**config.mk**
```make
export PLATFORM = ihp-sg13g2
export DESIGN_NAME = max7219_scroller
export DESIGN_NICKNAME = d
export VERILOG_FILES = /design/src/rtl/max7219_scroller.sv
export SDC_FILE = /design/constraint.sdc
export NUM_CORES = 1
export LEC_CHECK = 0
export BUFFER_PORTS_ARGS = -buffer_cell sg13g2_buf_4
export CAP_MARGIN = 10
export CORE_UTILIZATION = 50
export CTS_BUF_LIST = sg13g2_buf_4 sg13g2_buf_8
export DETAILED_ROUTE_END_ITERATION = 7
export PLACE_DENSITY = 0.73
export SYNTH_ARGS = -nofsm -noshare
export SYNTH_HDL_FRONTEND = slang
export SYNTH_SLANG_ARGS = --single-unit
```
**constraint.sdc**
```tcl
create_clock -name i_Clk -period 1.3 [get_ports i_Clk]
set_input_delay 0.065 -clock i_Clk [delete_from_list [all_inputs] [get_ports i_Clk]]
set_output_delay 0.065 -clock i_Clk [all_outputs]
set_load 0.005 [all_outputs]
```
**src/rtl/max7219_scroller.sv**
```systemverilog
// Scrolling frame buffer feeding the MAX7219 driver: queued columns enter at the right edge.
// Define SCROLL_WRAP_EN to recirculate the leftmost column when the column FIFO runs dry.
`timescale 1ns/1ps
module max7219_scroller #(
  parameter int SEG_ROWS       = 1,
  parameter int SEG_COLS       = 1,
  parameter int SCROLL_CYCLES  = 1000,
  parameter int COL_FIFO_DEPTH = 4
) (
  input  logic                                  i_Clk,
  input  logic                                  i_Rst,
  input  logic                                  i_Enable,
  input  logic                                  i_Clear,
  input  logic                                  i_Col_Valid,
  input  logic [SEG_ROWS*8-1:0]                 i_Col_Data,
  output logic                                  o_Col_Ready,
  output logic [SEG_ROWS*8-1:0][SEG_COLS*8-1:0] o_FrameBuf,
  output logic                                  o_Frame_Update,
  output logic                                  o_Underflow,
  output logic [15:0]                           o_Shift_Count
);

  localparam int H  = SEG_ROWS * 8;
  localparam int W  = SEG_COLS * 8;
  localparam int AW = $clog2(COL_FIFO_DEPTH);
  localparam int CW = $clog2(SCROLL_CYCLES);

  localparam logic [CW-1:0] CNT_LAST  = CW'(SCROLL_CYCLES - 2);
  localparam logic [AW:0]   FIFO_FULL = (AW+1)'(COL_FIFO_DEPTH);

  typedef enum logic [1:0] {
    ST_PAUSED,
    ST_COUNTING,
    ST_SHIFT
  } state_t;

  state_t        state_q;
  state_t        state_d;
  logic [CW-1:0] cnt_q;
  logic [CW-1:0] cnt_d;
  logic          do_shift;

  logic [H-1:0]  fifo_mem [0:COL_FIFO_DEPTH-1];
  logic [AW-1:0] wr_ptr;
  logic [AW-1:0] rd_ptr;
  logic [AW:0]   fifo_cnt;
  logic          fifo_empty;
  logic          fifo_full;
  logic          push;
  logic          pop;

  logic [H-1:0]         ins_col;
  logic [H-1:0][W-1:0]  frame_shift;
  logic                 underflow_d;

  assign fifo_empty  = (fifo_cnt == '0);
  assign fifo_full   = (fifo_cnt == FIFO_FULL);
  assign o_Col_Ready = !fifo_full && !i_Clear && !i_Rst;
  assign push        = i_Col_Valid && o_Col_Ready;
  assign pop         = do_shift && !fifo_empty;

  always_comb begin
    state_d  = state_q;
    cnt_d    = cnt_q;
    do_shift = 1'b0;
    unique case (state_q)
      ST_PAUSED: begin
        if (i_Enable) state_d = ST_COUNTING;
      end
      ST_COUNTING: begin
        if (!i_Enable) begin
          state_d = ST_PAUSED;
        end else if (cnt_q == CNT_LAST) begin
          state_d = ST_SHIFT;
          cnt_d   = '0;
        end else begin
          cnt_d = cnt_q + CW'(1);
        end
      end
      ST_SHIFT: begin
        do_shift = 1'b1;
        state_d  = i_Enable ? ST_COUNTING : ST_PAUSED;
      end
      default: state_d = ST_PAUSED;
    endcase
  end

  always_comb begin
    ins_col = fifo_empty ? '0 : fifo_mem[rd_ptr];
`ifdef SCROLL_WRAP_EN
    if (fifo_empty) begin
      for (int y = 0; y < H; y++) ins_col[y] = o_FrameBuf[y][0];
    end
`endif
    for (int y = 0; y < H; y++) begin
      frame_shift[y] = {ins_col[y], o_FrameBuf[y][W-1:1]};
    end
  end

`ifdef SCROLL_WRAP_EN
  assign underflow_d = 1'b0;
`else
  assign underflow_d = do_shift && fifo_empty;
`endif

  // Storage needs no reset: occupancy alone decides what is valid.
  always_ff @(posedge i_Clk) begin
    if (push) fifo_mem[wr_ptr] <= i_Col_Data;
  end

  always_ff @(posedge i_Clk) begin
    if (i_Rst || i_Clear) begin
      state_q        <= ST_PAUSED;
      cnt_q          <= '0;
      wr_ptr         <= '0;
      rd_ptr         <= '0;
      fifo_cnt       <= '0;
      o_FrameBuf     <= '0;
      o_Frame_Update <= 1'b0;
      o_Underflow    <= 1'b0;
      o_Shift_Count  <= '0;
    end else begin
      state_q <= state_d;
      cnt_q   <= cnt_d;
      if (push) wr_ptr <= wr_ptr + AW'(1);
      if (pop)  rd_ptr <= rd_ptr + AW'(1);
      unique case ({push, pop})
        2'b10:   fifo_cnt <= fifo_cnt + (AW+1)'(1);
        2'b01:   fifo_cnt <= fifo_cnt - (AW+1)'(1);
        default: fifo_cnt <= fifo_cnt;
      endcase
      if (do_shift) begin
        o_FrameBuf    <= frame_shift;
        o_Shift_Count <= o_Shift_Count + 16'd1;
      end
      o_Frame_Update <= do_shift;
      o_Underflow    <= underflow_d;
    end
  end

endmodule

```
# Word level (Yosys, flattened, before mapping)
# Memories as Yosys holds them, arrays and structs flattened. A register that Yosys moved wholly into a read port is not among the register bits.
# Cells that the tools add are included.
# word_totals
inputBits	13
mem_bits_rw	32
mem_count	1
regBits	101
output_inout_bits	83
# memory_table
memory	words	width	rd	rd_clocked_by_memory_dff	write_ports	line_no	source
fifo_mem	4	8	1	1	1	43	logic [H-1:0] fifo_mem [0:COL_FIFO_DEPTH-1];
# classes
muxes	13
reduce_logical	15
addsub	6
eq_ne	8
# op_table
operator	n
$add 16x1->16 const B	1
$add 10x1->10 const B	1
$eq 10x10->1 const B	1
$mux 10	1
$mux 2	5
$mux 8	1
$pmux 2 s3	1
$pmux 3 s2	1
$logic_and 1x1->1	5
$add 2x1->2 const B	2
$eq 2x1->1 const B	2
$eq 2x2->1 const B	2
$logic_not 1->1	4
$mux 1	4
$reduce_and 2->1	2
$add 3x1->3 const B	1
$eq 3x3->1 const B	1
$logic_not 3->1	1
$ne 3x3->1 const B	1
$sub 3x1->3 const B	1
$logic_not 2->1	1
$ne 2x2->1 const B	1
$reduce_bool 2->1	1
$logic_or 1x1->1	1

# Logic depth before layout (Yosys ltp)
# Gate-level depths: netlist (run 1).
# logic_depth
ltp_word	7
mapped_depth	8
mapped_depth_nobuf	5

# Least setup slack after synthesis (run 1)
# No wires, ideal clock.
# synth_timing
path_kind	register to register
start	reg o_Shift_Count[1]
end	reg o_Shift_Count[12]
required_time_ns	1.178
synth_period_minus_slack_ns	1.077
arrival_time_ns	0.956
stages_incl_launch_ff	7
setup_slack_ns	0.223
cell_sequence	dfrbpq_1 -> nand4_1 -> buf_2 -> or3_1 -> buf_1 -> nor3_1 -> mux2_1
# synth_between
elab_chain_cells	1
# synth_lines
element	line_no	source
start, declared	20	output logic [15:0] o_Shift_Count
start signal, assigned	134	o_Shift_Count <= o_Shift_Count + 16'd1;
$add 16x1->16	134	
# Every way passes these cells.
# A chain may end at the register's enable or synchronous reset.

# Worst setup path after layout (run 1)
# layout_timing
start	reg fifo_cnt[2]
end	mem fifo_mem[1][1] in the netlist's numbering
# layout_between
elab_chain_cells	7
# layout_lines
element	line_no	source
start, declared	46	logic [AW:0] fifo_cnt;
start signal, assigned	128	2'b10: fifo_cnt <= fifo_cnt + (AW+1)'(1);
start signal, assigned	129	2'b01: fifo_cnt <= fifo_cnt - (AW+1)'(1);
start signal, assigned	130	default: fifo_cnt <= fifo_cnt;
$eq 3x3->1	57	assign fifo_full = (fifo_cnt == FIFO_FULL);
$logic_not 1->1	58	assign o_Col_Ready = !fifo_full && !i_Clear && !i_Rst;
$logic_and 1x1->1 (2 in series)	58	
$logic_and 1x1->1	59	assign push = i_Col_Valid && o_Col_Ready;
$mux 1	108	if (push) fifo_mem[wr_ptr] <= i_Col_Data;
$mux 1 (not written as such)	108	
end, declared	43	
# Every way passes these cells.

==> run summary, run 1 <==
In the final layout, the multi-input gates occupy 0.003950 mm^2. Setup repair after global routing left no endpoint under its margin. Of all nets on the critical path, the largest fanout is 8. The number of antenna violations at the first check in global routing is 0. The startpoint of the most critical hold path is i_Clear. After synthesis the cells add up to 0.01104 mm^2. The filler cells instantiated in the layout total 979. For the pin with the worst max-slew slack, the measured transition is 0.2961 ns.

The H-tree was split into 5 levels. The cell area power density came out at 682.9 mW/mm^2. In this run the critical register-to-register path is launched from fifo_cnt[2]$_SDFFE_PP0P_. The first detailed-routing pass ran for 6 iterations. Among all flip-flop cells after synthesis, the most frequent one is sg13g2_dfrbpq_1. After global routing the overflow that remains totals 0. The worst hold path passes through 5 cells. Number of instances in the synthesized netlist: 577. The count of inserted tapcells is 0, and the I/O pin count is 96.

The flow ran to the end, but the final reports show violations. The tools report the global placer's final weighted congestion as 0.4733. The final reports fail on max-fanout violations.

The clock-pin slew of the registers on the worst-case setup and hold paths is 0.03 ns, and the setup slack of the critical path after layout is 0.06824 ns. The tools report the utilization of the core after routing as 0.6975. The headroom to the max-slew limit is 0.8819, and the shortest clock period the worst path allows after layout is 1.232 ns. Ranked by total cell area, the synthesized netlist is headed by sg13g2_dfrbpq_1, sg13g2_nand2_1, sg13g2_mux2_1. Timing would allow up to 0.8118 GHz. The critical path startpoint was fifo_cnt[2]$_SDFFE_PP0P_. Once detail routing completed, the nets flagged for antenna violations numbered 0. The design draws 10.15 mW.

The worst-case IR drop observed on VDD is 6.252 mV. The worst-case setup slack after placement came out at -0.05813 ns. The floorplan step set the die height to 183.6 um.

The number of clock buffers added by TritonCTS is 49. The count of buffers added on input and output ports is 95. The logs give 0.5988 for the proportion of synthesized chip area in sequential cells and 1.47 ns for the required time at the worst-slack endpoint.

The first global-routing pass estimated 31950 um of wire. The worst setup path is launched from a register. For this run, the number of standard cells in the final layout without fillers is 888.

The starting density of the core is 0.5184, and the setup TNS is 0 ns. The tools report the detailed-route via count as 4780. Measured along the x axis, the die boundary spans 183.6 um. Data arrives at the worst endpoint at 1.41 ns.

The register bit count reported by yosys was 135; the detail-routed net length per standard cell was 22.22 um. For this run, design rule violations remaining after detail routing come to 0. Across the run, the number of max-cap violations was 0. Across all register-to-register paths, the minimum setup slack is 0.07 ns.

The tools report the maximum count of clock buffers along a single path as 3. Detailed placement finished with a half-perimeter wire length of 15000 um. The placeable core region is 0.02130 mm^2, and the path depth of the worst reg2reg path is 7. The top cell type's share of synthesized area came out at 0.5988. The cell accounting for the most synthesized area is sg13g2_dfrbpq_1. The share of post-route cells with drive strength above 1 is 0.1779, and the post-detailed-routing wire length is 19730 um. The count of final hold-check violations came out at 0. TritonCTS built the clock tree. The detailed router finished its first iteration with 234 violations. The antenna diode count came out at 0.

Type of destination of the critical path: a register. Compared with the post-synthesis result, the final layout area differs by 34.55%. For the footprint of the flip-flops and latches, the log shows 0.006613 mm^2.

The global-route total usage across every layer is 0.08016. The logs give 0.03372 mm^2 for the overall die area and 32 for the number of distinct standard cells referenced by the synthesized netlist. Worst setup path category: reg -> reg. The via count of the first global-routing pass was 4909. The number of clock sinks came out at 135.

Reported leakage power: 505.3 nW. The run gives 0 as the max-slew violation count. Clock latency on the worst-skew pair, taken at its later pin, is 0.30 ns. The share of the clock period used by the worst path after layout was 0.9475; the count of standard-cell rows was 38. The tools report the count of endpoints failing setup in the final report as 0. In this run the worst hold path is classified as in -> reg. After the last flow step, the layout net total stands at 896. The buffer type at the clock tree root was sg13g2_buf_8. The final worst clock skew was 0.006933 ns. After detailed routing, the number of vias per cell comes to 5.383. The count of synthesis-stage warnings from yosys is 1, and the max-fanout violation count is 1. In this run, placement finished with an instance count of 819. The average cell area after synthesis was 19.14 um^2; the largest net degree at the start of global routing was 17.
[cell usage in the layout (no fill, tap or decap), types with 14 or more instances in the layout]
cell type,count
sg13g2_a21oi_1,64
sg13g2_inv_1,18
sg13g2_buf_4,98
sg13g2_mux2_1,37
sg13g2_nand3_1,14
sg13g2_buf_8,50
sg13g2_dfrbpq_1,135
sg13g2_tiehi,135
sg13g2_buf_1,51
sg13g2_nand2_1,127
sg13g2_nor2_1,39
[Yosys cell counts (3+ instances only)]
| cell type | number |
|---|---|
| sg13g2_buf_1 | 31 |
| sg13g2_nor2_1 | 39 |
| sg13g2_a221oi_1 | 3 |
| sg13g2_buf_4 | 6 |
| sg13g2_mux2_1 | 37 |
| sg13g2_mux4_1 | 8 |
| sg13g2_nor3_1 | 11 |
| sg13g2_inv_1 | 11 |
| sg13g2_xor2_1 | 4 |
| sg13g2_buf_2 | 10 |
| sg13g2_nor2b_1 | 4 |
| sg13g2_xnor2_1 | 12 |
| sg13g2_a22oi_1 | 9 |
| sg13g2_nand4_1 | 8 |
| sg13g2_nor4_1 | 4 |
| sg13g2_dfrbpq_1 | 135 |
| sg13g2_nand2_1 | 127 |
| sg13g2_and2_1 | 7 |
| sg13g2_or4_1 | 4 |
| sg13g2_nand3_1 | 14 |
| sg13g2_nand2b_1 | 4 |
| sg13g2_o21ai_1 | 9 |
| sg13g2_a21oi_1 | 64 |
| sg13g2_nand3b_1 | 4 |
[state kept, by name (all words and copies together), names as in the netlist, named ones only]
register        count
o_Shift_Count      16
o_Underflow         1
rd_ptr              2
o_FrameBuf         64
fifo_mem           32
o_Frame_Update      1
state_q             2
fifo_cnt            3
cnt_q              10
wr_ptr              2
[layout make-up]
cell class	instances	area share
clock inverters	7	0.002564
inverters	12	0.004762
tie cells	135	0.06593
multi-input cells	382	0.2658
clock buffers	49	0.07778
flip-flops and latches	135	0.4451
repair buffers	168	0.1381
[path summary, 6_finish.rpt]
| check | endpoint |
|---|---|
| worst min register to register | cnt_q[8]$_SDFFE_PP0P_ |
| worst max-delay path | fifo_mem[1][1]$_DFFE_PP_ |
| worst max register to register | fifo_mem[1][1]$_DFFE_PP_ |
| worst min-delay path | cnt_q[0]$_SDFFE_PP0P_ |
[worst max-delay path: stages (launching register included)]
cell and delay (ns):
sg13g2_dfrbpq_1 0.17, sg13g2_nor2b_1 0.08, sg13g2_a21o_1 0.15, sg13g2_inv_4 0.03, sg13g2_buf_1 0.13, sg13g2_nand4_1 0.25, sg13g2_buf_8 0.16, sg13g2_mux2_1 0.14
[kinds of logic (layout without fill, tap and decap cells)]
kind of cell,count (synthesis),after routing,share of synthesized area
AOI/OAI and AO/OA,87,87,0.07505
muxes,45,45,0.08839
xor gates and xnor gates,16,16,0.02103
other,1,135,0.0006572
buffers and inverters,59,236,0.04288
and+or+nand+nor,234,234,0.1732
DFF,135,135,0.5988
[per-stage QoR]
stage,instance area [um^2],hold WS [ns]
2_1_floorplan,12020,0.1795
3_3_place_gp,13470,0.2599
3_5_place_dp,13470,0.2624
4_1_cts,14840,0.1274
5_1_grt,14860,0.1477
6_report,14860,0.1346
[layer usage]
layer | routed length (um) | up-vias | track usage | part of all wire
Metal4 | 322 | 0 | 0.0006641 | 0.016
Metal5 | 0 | - | 0 | 0
Metal3 | 8579 | 68 | 0.1255 | 0.43
Metal2 | 10830 | 2148 | 0.2027 | 0.55
Metal1 | - | 2564 | - | -
[report_power, final]
group	switching (mW)	internal [mW]
clock network	1.34	2.77
registers	0.0303	5.74
logic	0.138	0.132
total	1.51	8.63
[repair_timing]
| item | CTS | global route |
|---|---|---|
| gates resized for setup | 0 | 0 |
| endpoints found under the hold margin | 34 | 0 |
| pin swaps | 1 | 1 |
| endpoints found under the setup margin | 8 | 4 |
| hold buffers | 10 | 0 |
| setup buffers | 1 | 2 |
Note: power is estimated with default switching activity, not from simulation.
==> inputs of run 2 (changes only) <==
--- a/config.mk
+++ b/config.mk
@@ -10,7 +10,8 @@
 export CORE_UTILIZATION = 50
 export CTS_BUF_LIST = sg13g2_buf_4 sg13g2_buf_8
 export DETAILED_ROUTE_END_ITERATION = 7
-export PLACE_DENSITY = 0.73
+export PLACE_DENSITY = 0.78
+export SLEW_MARGIN = 20
 export SYNTH_ARGS = -nofsm -noshare
 export SYNTH_HDL_FRONTEND = slang
 export SYNTH_SLANG_ARGS = --single-unit
==> run 2 against run 1 <==
The run still ends with max-fanout violations unresolved. Clock-buffer cell count unchanged. First-iteration DRC count increased by 8.5%. Die area stayed put. Critical path type unchanged. Largest cell class unchanged. Highest routed layer unchanged.
==> run summary, run 2 (same netlist as run 1, synthesis figures left out) <==
The run gives 821 (+0.24%) as the total instance count after detailed placement. Max-slew violation count: 0 (unchanged). The top cell types in the final layout, fill and taps aside, are sg13g2_dfrbpq_1, sg13g2_tiehi, sg13g2_nand2_1. The shortest clock period the worst path allows after layout is 1.205 ns (-0.02710 ns), and the reported leakage power is 512.8 nW (+1.5%).

TritonCTS built the clock tree. The max-capacitance violation count was 0 (unchanged). The cell-internal power was 8.634 mW (about the same); the clock-pin slew of the registers on the worst-case setup and hold paths was 0.02 ns (about the same). The half-perimeter wire length after detailed placement was 15260 um (+1.7%); the share of post-route cells with drive strength above 1 was 0.1712 (-0.006757). The number of antenna violations at the first check in global routing came out at 0 (unchanged). The maximum operating frequency came out at 0.8301 GHz (+2.2%).

The overall die area is 0.03372 mm^2 (unchanged), and the maximum count of clock buffers along a single path is 3 (unchanged). Delay contributed by the slowest stage of the critical path: 0.28 ns (+0.03 ns). The tools report the nature of the critical path startpoint as a register. The run gives 49 (unchanged) as the number of buffers added by the clock tree synthesis step. The critical-path cell with the highest stage delay was sg13g2_or3_1.

The share of the clock period used by the worst path after layout came out at 0.9267 (-0.02084). The worst setup path is captured at a register. The tools report the worst hold slack across all endpoints as 0.09070 ns (-0.04389 ns). Walking the worst path, the cells encountered are nand4_1 -> or3_1 -> nor3_1 -> mux2_1.

The total grt overflow is 0 (unchanged), and the overall power after layout is 10.11 mW (-0.36%). The flip-flop count of the largest register after layout was 64 (unchanged). The buffer type at the clock tree root was sg13g2_buf_8. For the placeable core region, the log shows 0.02130 mm^2 (unchanged). The logs give -0.1210 ns (-0.06287 ns) for the worst-case setup slack after placement and 1.47 ns (about the same) for the required time at the worst-slack endpoint. The sequential share of power is 0.570 (+0.002). The switching part of the total is 0.1462 (-0.002958), and the footprint of the flip-flops and latches is 0.006613 mm^2 (unchanged). The detailed-route vias per instance was 5.318 (-1.2%). Setup repair after global routing left no endpoint under its margin. The power share of the combinational group is 0.027 (about the same), and the detailed-route via count is 4722 (-1.2%). The detail-routed net length per standard cell was 22.61 um (+1.8%); the depth of the CTS H-tree was 5 (unchanged). The tools report the number of violations reported at the end of detailed-routing iteration 0 as 254 (+8.5%).

The net total in the final layout was 896 (unchanged); the actual transition at the worst max-transition pin was 0.3101 ns (+0.01401 ns). Via count of the first global-routing pass: 4958 (+1.0%). The setup slack of the most critical reg-to-reg path came out at 0.1 ns (+0.03 ns). The chip width works out to 183.6 um (unchanged). For the final instance count without filler cells, the log shows 888 (unchanged).

The final reports fail on max-fanout violations. Compared with the post-synthesis result, the final layout area differs by 34.40%. Footprint of the multi-input gates: 0.003954 mm^2 (about the same). The logs give 0.5184 (unchanged) for the starting density of the core and 0 (unchanged) for the count of inserted tapcells. The logs give 0.01347 mm^2 (about the same) for the area after detailed placement and 38 (unchanged) for the count of standard-cell rows.

Final worst clock skew: 0.008233 ns (+0.001301 ns). The overall die height is 183.6 um (unchanged). The tools report the setup TNS as 0 ns (unchanged).

The path category of the worst min-delay check is in -> reg. For the remaining antenna violation count, the log shows 0 (unchanged). The count of endpoints failing setup in the final report was 0 (unchanged); the I/O pin count was 96 (unchanged).

Setup slack of the critical path after layout: 0.09533 ns (+0.02710 ns). The utilization of the core after routing was 0.6967 (-0.0007660). For the maximum ir drop on the vdd rail, the log shows 8.303 mV (+33%). The cell area power density is 681.2 mW/mm^2 (-0.25%). Final-layout fill cell count: 940 (-4.0%). The count of buffers inserted at the top-level ports was 95 (unchanged); the number of design rule violations left after detail routing was 0 (unchanged).

The headroom to the max-slew limit is 0.8763 (-0.005585). The tools report the post-detailed-routing wire length as 20080 um (+1.8%). The total net switching power was 1.478 mW (-2.3%). The count of final hold-check violations was 0 (unchanged); the largest net degree at the start of global routing was 17 (unchanged). The arrival time reported for the critical path endpoint was 1.37 ns (-0.04 ns). The most flop-heavy register was o_FrameBuf. The final instance area was 0.01484 mm^2 (-0.11%). The global-route total usage across every layer was 0.08179 (+0.001634); the max-fanout violation count was 1 (unchanged).

Global placer's final weighted congestion: 0.4842 (+2.3%). The largest registers in the layout are o_FrameBuf x64, fifo_mem x32, o_Shift_Count x16. The logs give 0.30 ns (about the same) for the clock latency at the later pin of the worst-skew pair and 6 (unchanged) for the number of detailed-routing iterations run before antenna repair.

The antenna diode count is 0 (unchanged). The worst setup path category was reg -> reg. The clock share of power is 0.403 (-0.002).

The flow ran to the end, but the final reports show violations. Number of clock sinks: 135 (unchanged). First-pass GRT wire length: 32340 um (+1.2%). The largest fanout on the critical path came out at 5 (-3).
run 2: repair_timing:
action                                  in CTS  in global routing
hold buffers                                10                  0
endpoints found under the hold margin       35                  0
setup buffers                                1                  0
gates cloned                                 0                  0
gates resized for setup                      0                  2
endpoints found under the setup margin       8                 15
pin swaps                                    1                  0
run 2: final cells by class:
class / instances / share of cell area
clock inverters: 7 / 0.002567
tie cells: 135 / 0.06601
repair buffers: 168 / 0.1369
clock buffers: 49 / 0.07786
inverters: 12 / 0.004767
multi-input cells: 382 / 0.2663
flip-flops and latches: 135 / 0.4455
run 2: critical path, delay by kind of cell, from the launching register on:
family	cells	cell delay, ns
muxes	1	0.20
and+or+nand+nor	3	0.70
DFF	1	0.18
run 2: power groups by stage:
| stage | combinational (mW) | sequential [mW] | clock (mW) |
|---|---|---|---|
| after floorplan | 0.180 | 5.80 | 0 |
| after global placement | 0.237 | 5.81 | 0 |
| after detailed placement | 0.244 | 5.81 | 0 |
| after CTS | 0.266 | 5.76 | 4.12 |
| after global routing | 0.303 | 5.77 | 4.33 |
| final | 0.272 | 5.76 | 4.08 |
run 2: path summary, 6_finish.rpt:
| path | cells past startpoint | to | startpoint |
|---|---|---|---|
| setup / recovery | 4 | o_Shift_Count[12]$_SDFFE_PP0P_ | o_Shift_Count[3]$_SDFFE_PP0P_ |
| hold / removal | 4 | o_Shift_Count[10]$_SDFFE_PP0P_ | i_Clear |
| setup reg to reg | 4 | o_Shift_Count[12]$_SDFFE_PP0P_ | o_Shift_Count[3]$_SDFFE_PP0P_ |
| hold reg to reg | 2 | cnt_q[8]$_SDFFE_PP0P_ | cnt_q[8]$_SDFFE_PP0P_ |
run 2: layer usage:
metal	vias up	routed length (um)	global-route usage
Metal1	2568	-	-
Metal2	2088	11120	0.2081
Metal3	66	8679	0.1269
Metal4	0	284	0.0007969
Metal5	-	0	0
==> inputs of run 3 (changes only) <==
--- a/config.mk
+++ b/config.mk
@@ -7,10 +7,10 @@
 export LEC_CHECK = 0
 export BUFFER_PORTS_ARGS = -buffer_cell sg13g2_buf_4
 export CAP_MARGIN = 10
-export CORE_UTILIZATION = 50
+export CORE_UTILIZATION = 58
 export CTS_BUF_LIST = sg13g2_buf_4 sg13g2_buf_8
 export DETAILED_ROUTE_END_ITERATION = 7
-export PLACE_DENSITY = 0.78
+export PLACE_DENSITY = 0.89
 export SLEW_MARGIN = 20
 export SYNTH_ARGS = -nofsm -noshare
 export SYNTH_HDL_FRONTEND = slang
==> run 3 against run 2 <==
The flow still finishes with violations (max-fanout violations). Via count rose by 3.6%. Worst setup slack lost 0.0071 ns. Highest routed layer is now Metal5. Power fell by 10%. Worst hold slack gained 0.14 ns.
==> run summary, run 3 (same netlist as run 1, synthesis figures left out) <==
The starting density of the core is 0.5912 (+0.07280), and the chip width is 173.0 um (-5.8%). The checks that failed: max-fanout violations. The most frequent cell on the critical path was sg13g2_buf_1. The tools report the overall die area as 0.02993 mm^2 (-11%). For the number of antenna violations at the first check in global routing, the log shows 0 (unchanged). The global-route total usage across every layer was 0.09522 (+0.01343). The logs give 899 (+0.33%) for the net total in the final layout and 0.334 (-0.069) for the clock share of power.

Share of post-route cells with drive strength above 1: 0.1751 (+0.003913). The headroom to the max-slew limit is 0.8901 (+0.01377), and the total net switching power is 1.357 mW (-8.2%). The logs give 1.60 ns (+0.13 ns) for the required time at the worst-slack endpoint and 1 (unchanged) for the max-fanout violation count.

For the worst hold slack across all endpoints, the log shows 0.2262 ns (+0.1355 ns). The reported leakage power was 365.3 nW (-29%). Arrival time reported for the critical path endpoint: 1.51 ns (+0.14 ns).

The logs give 891 (+0.34%) for the final instance count without filler cells and 0.006613 mm^2 (unchanged) for the footprint of the flip-flops and latches. TritonCTS built the clock tree. Traced cell by cell, the critical path runs through dlygate4sd3_1 -> buf_4 -> or2_1 -> buf_1 -> buf_1 -> buf_1 -> buf_1 -> buf_2 -> a21oi_1. The count of inserted tapcells came out at 0 (unchanged). The final instance area came out at 0.01459 mm^2 (-1.7%). The cell area power density was 620.3 mW/mm^2 (-8.9%); the cell-internal power was 7.694 mW (-11%). The run gives 0.635 (+0.065) as the sequential share of power. The total instance count after detailed placement came out at 816 (-0.61%). The cell sitting at the root of the clock tree is a sg13g2_buf_4. The number of clock sinks was 135 (unchanged); the layout overhead on the synthesized area was 32.12%. I/O pin count: 96 (unchanged). The logs give 33630 um (+4.0%) for the first-pass GRT wire length and 49 (unchanged) for the number of buffers added by the clock tree synthesis step.

The overall power after layout is 9.051 mW (-10%), and the flip-flop count of the largest register after layout is 64 (unchanged). The logs give 10.86 mV (+31%) for the maximum ir drop on the vdd rail and 4962 (+0.081%) for the via count of the first global-routing pass. The count of buffers inserted at the top-level ports was 95 (unchanged); the max-slew violation count was 0 (unchanged). For the half-perimeter wire length after detailed placement, the log shows 15610 um (+2.3%).

For the placeable core region, the log shows 0.01868 mm^2 (-12%). The share of the clock period used by the worst path after layout is 0.9321 (+0.005453). The tools report the power share of the combinational group as 0.031 (+0.004). The library cells used most frequently in the layout, excluding fill and tap cells, are sg13g2_dfrbpq_1, sg13g2_tiehi, sg13g2_buf_4. For the number of detailed-routing iterations run before antenna repair, the log shows 4 (-2).

The actual transition at the worst max-transition pin works out to 0.2755 ns (-0.03452 ns). The logs give 0 (unchanged) for the antenna diode count and 3 (unchanged) for the maximum count of clock buffers along a single path. The run gives 4892 (+3.6%) as the detailed-route via count. For the maximum operating frequency, the log shows 0.8252 GHz (-0.58%). The count of standard-cell rows is 36 (-5.3%), and the switching part of the total is 0.1499 (+0.003737). The clock-pin slew of the registers on the worst-case setup and hold paths was 0.04 ns (+0.02 ns).

The overall die height is 173.0 um (-5.8%), and the footprint of the multi-input gates is 0.003950 mm^2 (about the same). The tools report the number of design rule violations left after detail routing as 0 (unchanged). The largest fanout on the critical path is 8 (+3), and the final worst clock skew is 0.009891 ns (+0.001657 ns). The shortest clock period the worst path allows after layout is 1.212 ns (+0.007089 ns), and the detailed-route vias per instance is 5.490 (+3.3%). The area after detailed placement is 0.01342 mm^2 (-0.34%). The largest registers in the layout are o_FrameBuf x64, fifo_mem x32, o_Shift_Count x16. The count of final hold-check violations was 0 (unchanged); the delay contributed by the slowest stage of the critical path was 0.35 ns (+0.07 ns). Worst setup path category: in -> reg. The tools report the clock latency at the later pin of the worst-skew pair as 0.42 ns (+0.12 ns). Detail-routed net length per standard cell: 23.52 um (+4.0%). Nature of the critical path startpoint: a primary input. The final-layout fill cell count was 711 (-24%).

The number of violations reported at the end of detailed-routing iteration 0 was 292 (+15%); the remaining antenna violation count was 0 (unchanged). The count of endpoints failing setup in the final report was 0 (unchanged). The tools report the largest net degree at the start of global routing as 17 (unchanged).

The min-delay analysis places its worst path in the category in -> reg. Critical-path cell with the highest stage delay: sg13g2_dlygate4sd3_1. The global placer's final weighted congestion is 0.5283 (+9.1%).

The flow ran to the end, but the final reports show violations. For the max-capacitance violation count, the log shows 0 (unchanged). STA classifies the critical path endpoint as a register. Counting flops per register, the top entry is o_FrameBuf. Total grt overflow: 0 (unchanged).

Post-detailed-routing wire length: 20950 um (+4.3%). The run gives 5 (unchanged) as the depth of the CTS H-tree. Setup repair after global routing left no endpoint under its margin.
==> run 3: final cells by class <==
type                       count  area share
sequential                   135      0.4532
multi-input combinational    382      0.2707
timing repair buffer         171      0.1428
tie                          135     0.06715
clock buffer                  49     0.05869
inverter                      12    0.004850
clock inverter                 7    0.002611
==> run 3: what timing repair did <==
item                       in CTS  in global routing
resized for setup               0                  1
setup buffers                   1                  5
pin swaps                       1                  3
hold buffers                   13                  0
cloned                          0                  0
hold endpoints to repair       40                  0
setup endpoints to repair       8                 15
==> run 3: power groups by stage <==
stage | sequential (mW) | clock [mW] | combinational, mW
floorplan | 5.80 | 0 | 0.180
CTS | 5.75 | 3.04 | 0.269
detailed placement | 5.81 | 0 | 0.241
finish | 5.75 | 3.02 | 0.278
global placement | 5.81 | 0 | 0.233
global route | 5.75 | 3.25 | 0.307
==> run 3: layer usage <==
layer,track usage,vias up,wire length [um]
Metal5,0,-,19
Metal4,0,3,648
Metal3,0.1357,126,8724
Metal2,0.2600,2199,11560
Metal1,-,2564,-
==> run 3: worst paths after layout <==
| kind | slack (ns) | endpoint | from | cells after the start |
|---|---|---|---|---|
| max reg2reg | 0.10 | fifo_mem[0][2]$_DFFE_PP_ | fifo_cnt[2]$_SDFFE_PP0P_ | 5 |
| min | 0.23 | fifo_mem[3][5]$_DFFE_PP_ | i_Col_Data[5] | 3 |
| min reg2reg | 0.30 | o_FrameBuf[56]$_SDFFE_PP0P_ | o_FrameBuf[56]$_SDFFE_PP0P_ | 2 |
| max | 0.09 | o_FrameBuf[59]$_SDFFE_PP0P_ | i_Rst | 9 |
==> run 3: critical path, delay by kind of cell <==
kind                   cells  cell delay, ns
and+or+nand+nor            1            0.08
AOI/OAI and AO/OA          1            0.06
buffers and inverters      7            1.30
==> run 3: metrics by stage <==
stage          utilization  setup TNS [ns]  worst slack [ns]
3_5_place_dp        0.7185         -0.3064          -0.04818
6_report            0.7811               0           0.08824
2_1_floorplan            -               0            0.2225
3_3_place_gp        0.7185         -0.3382          -0.04341
4_1_cts             0.7786               0           0.05138
5_1_grt             0.7811               0         0.0004119
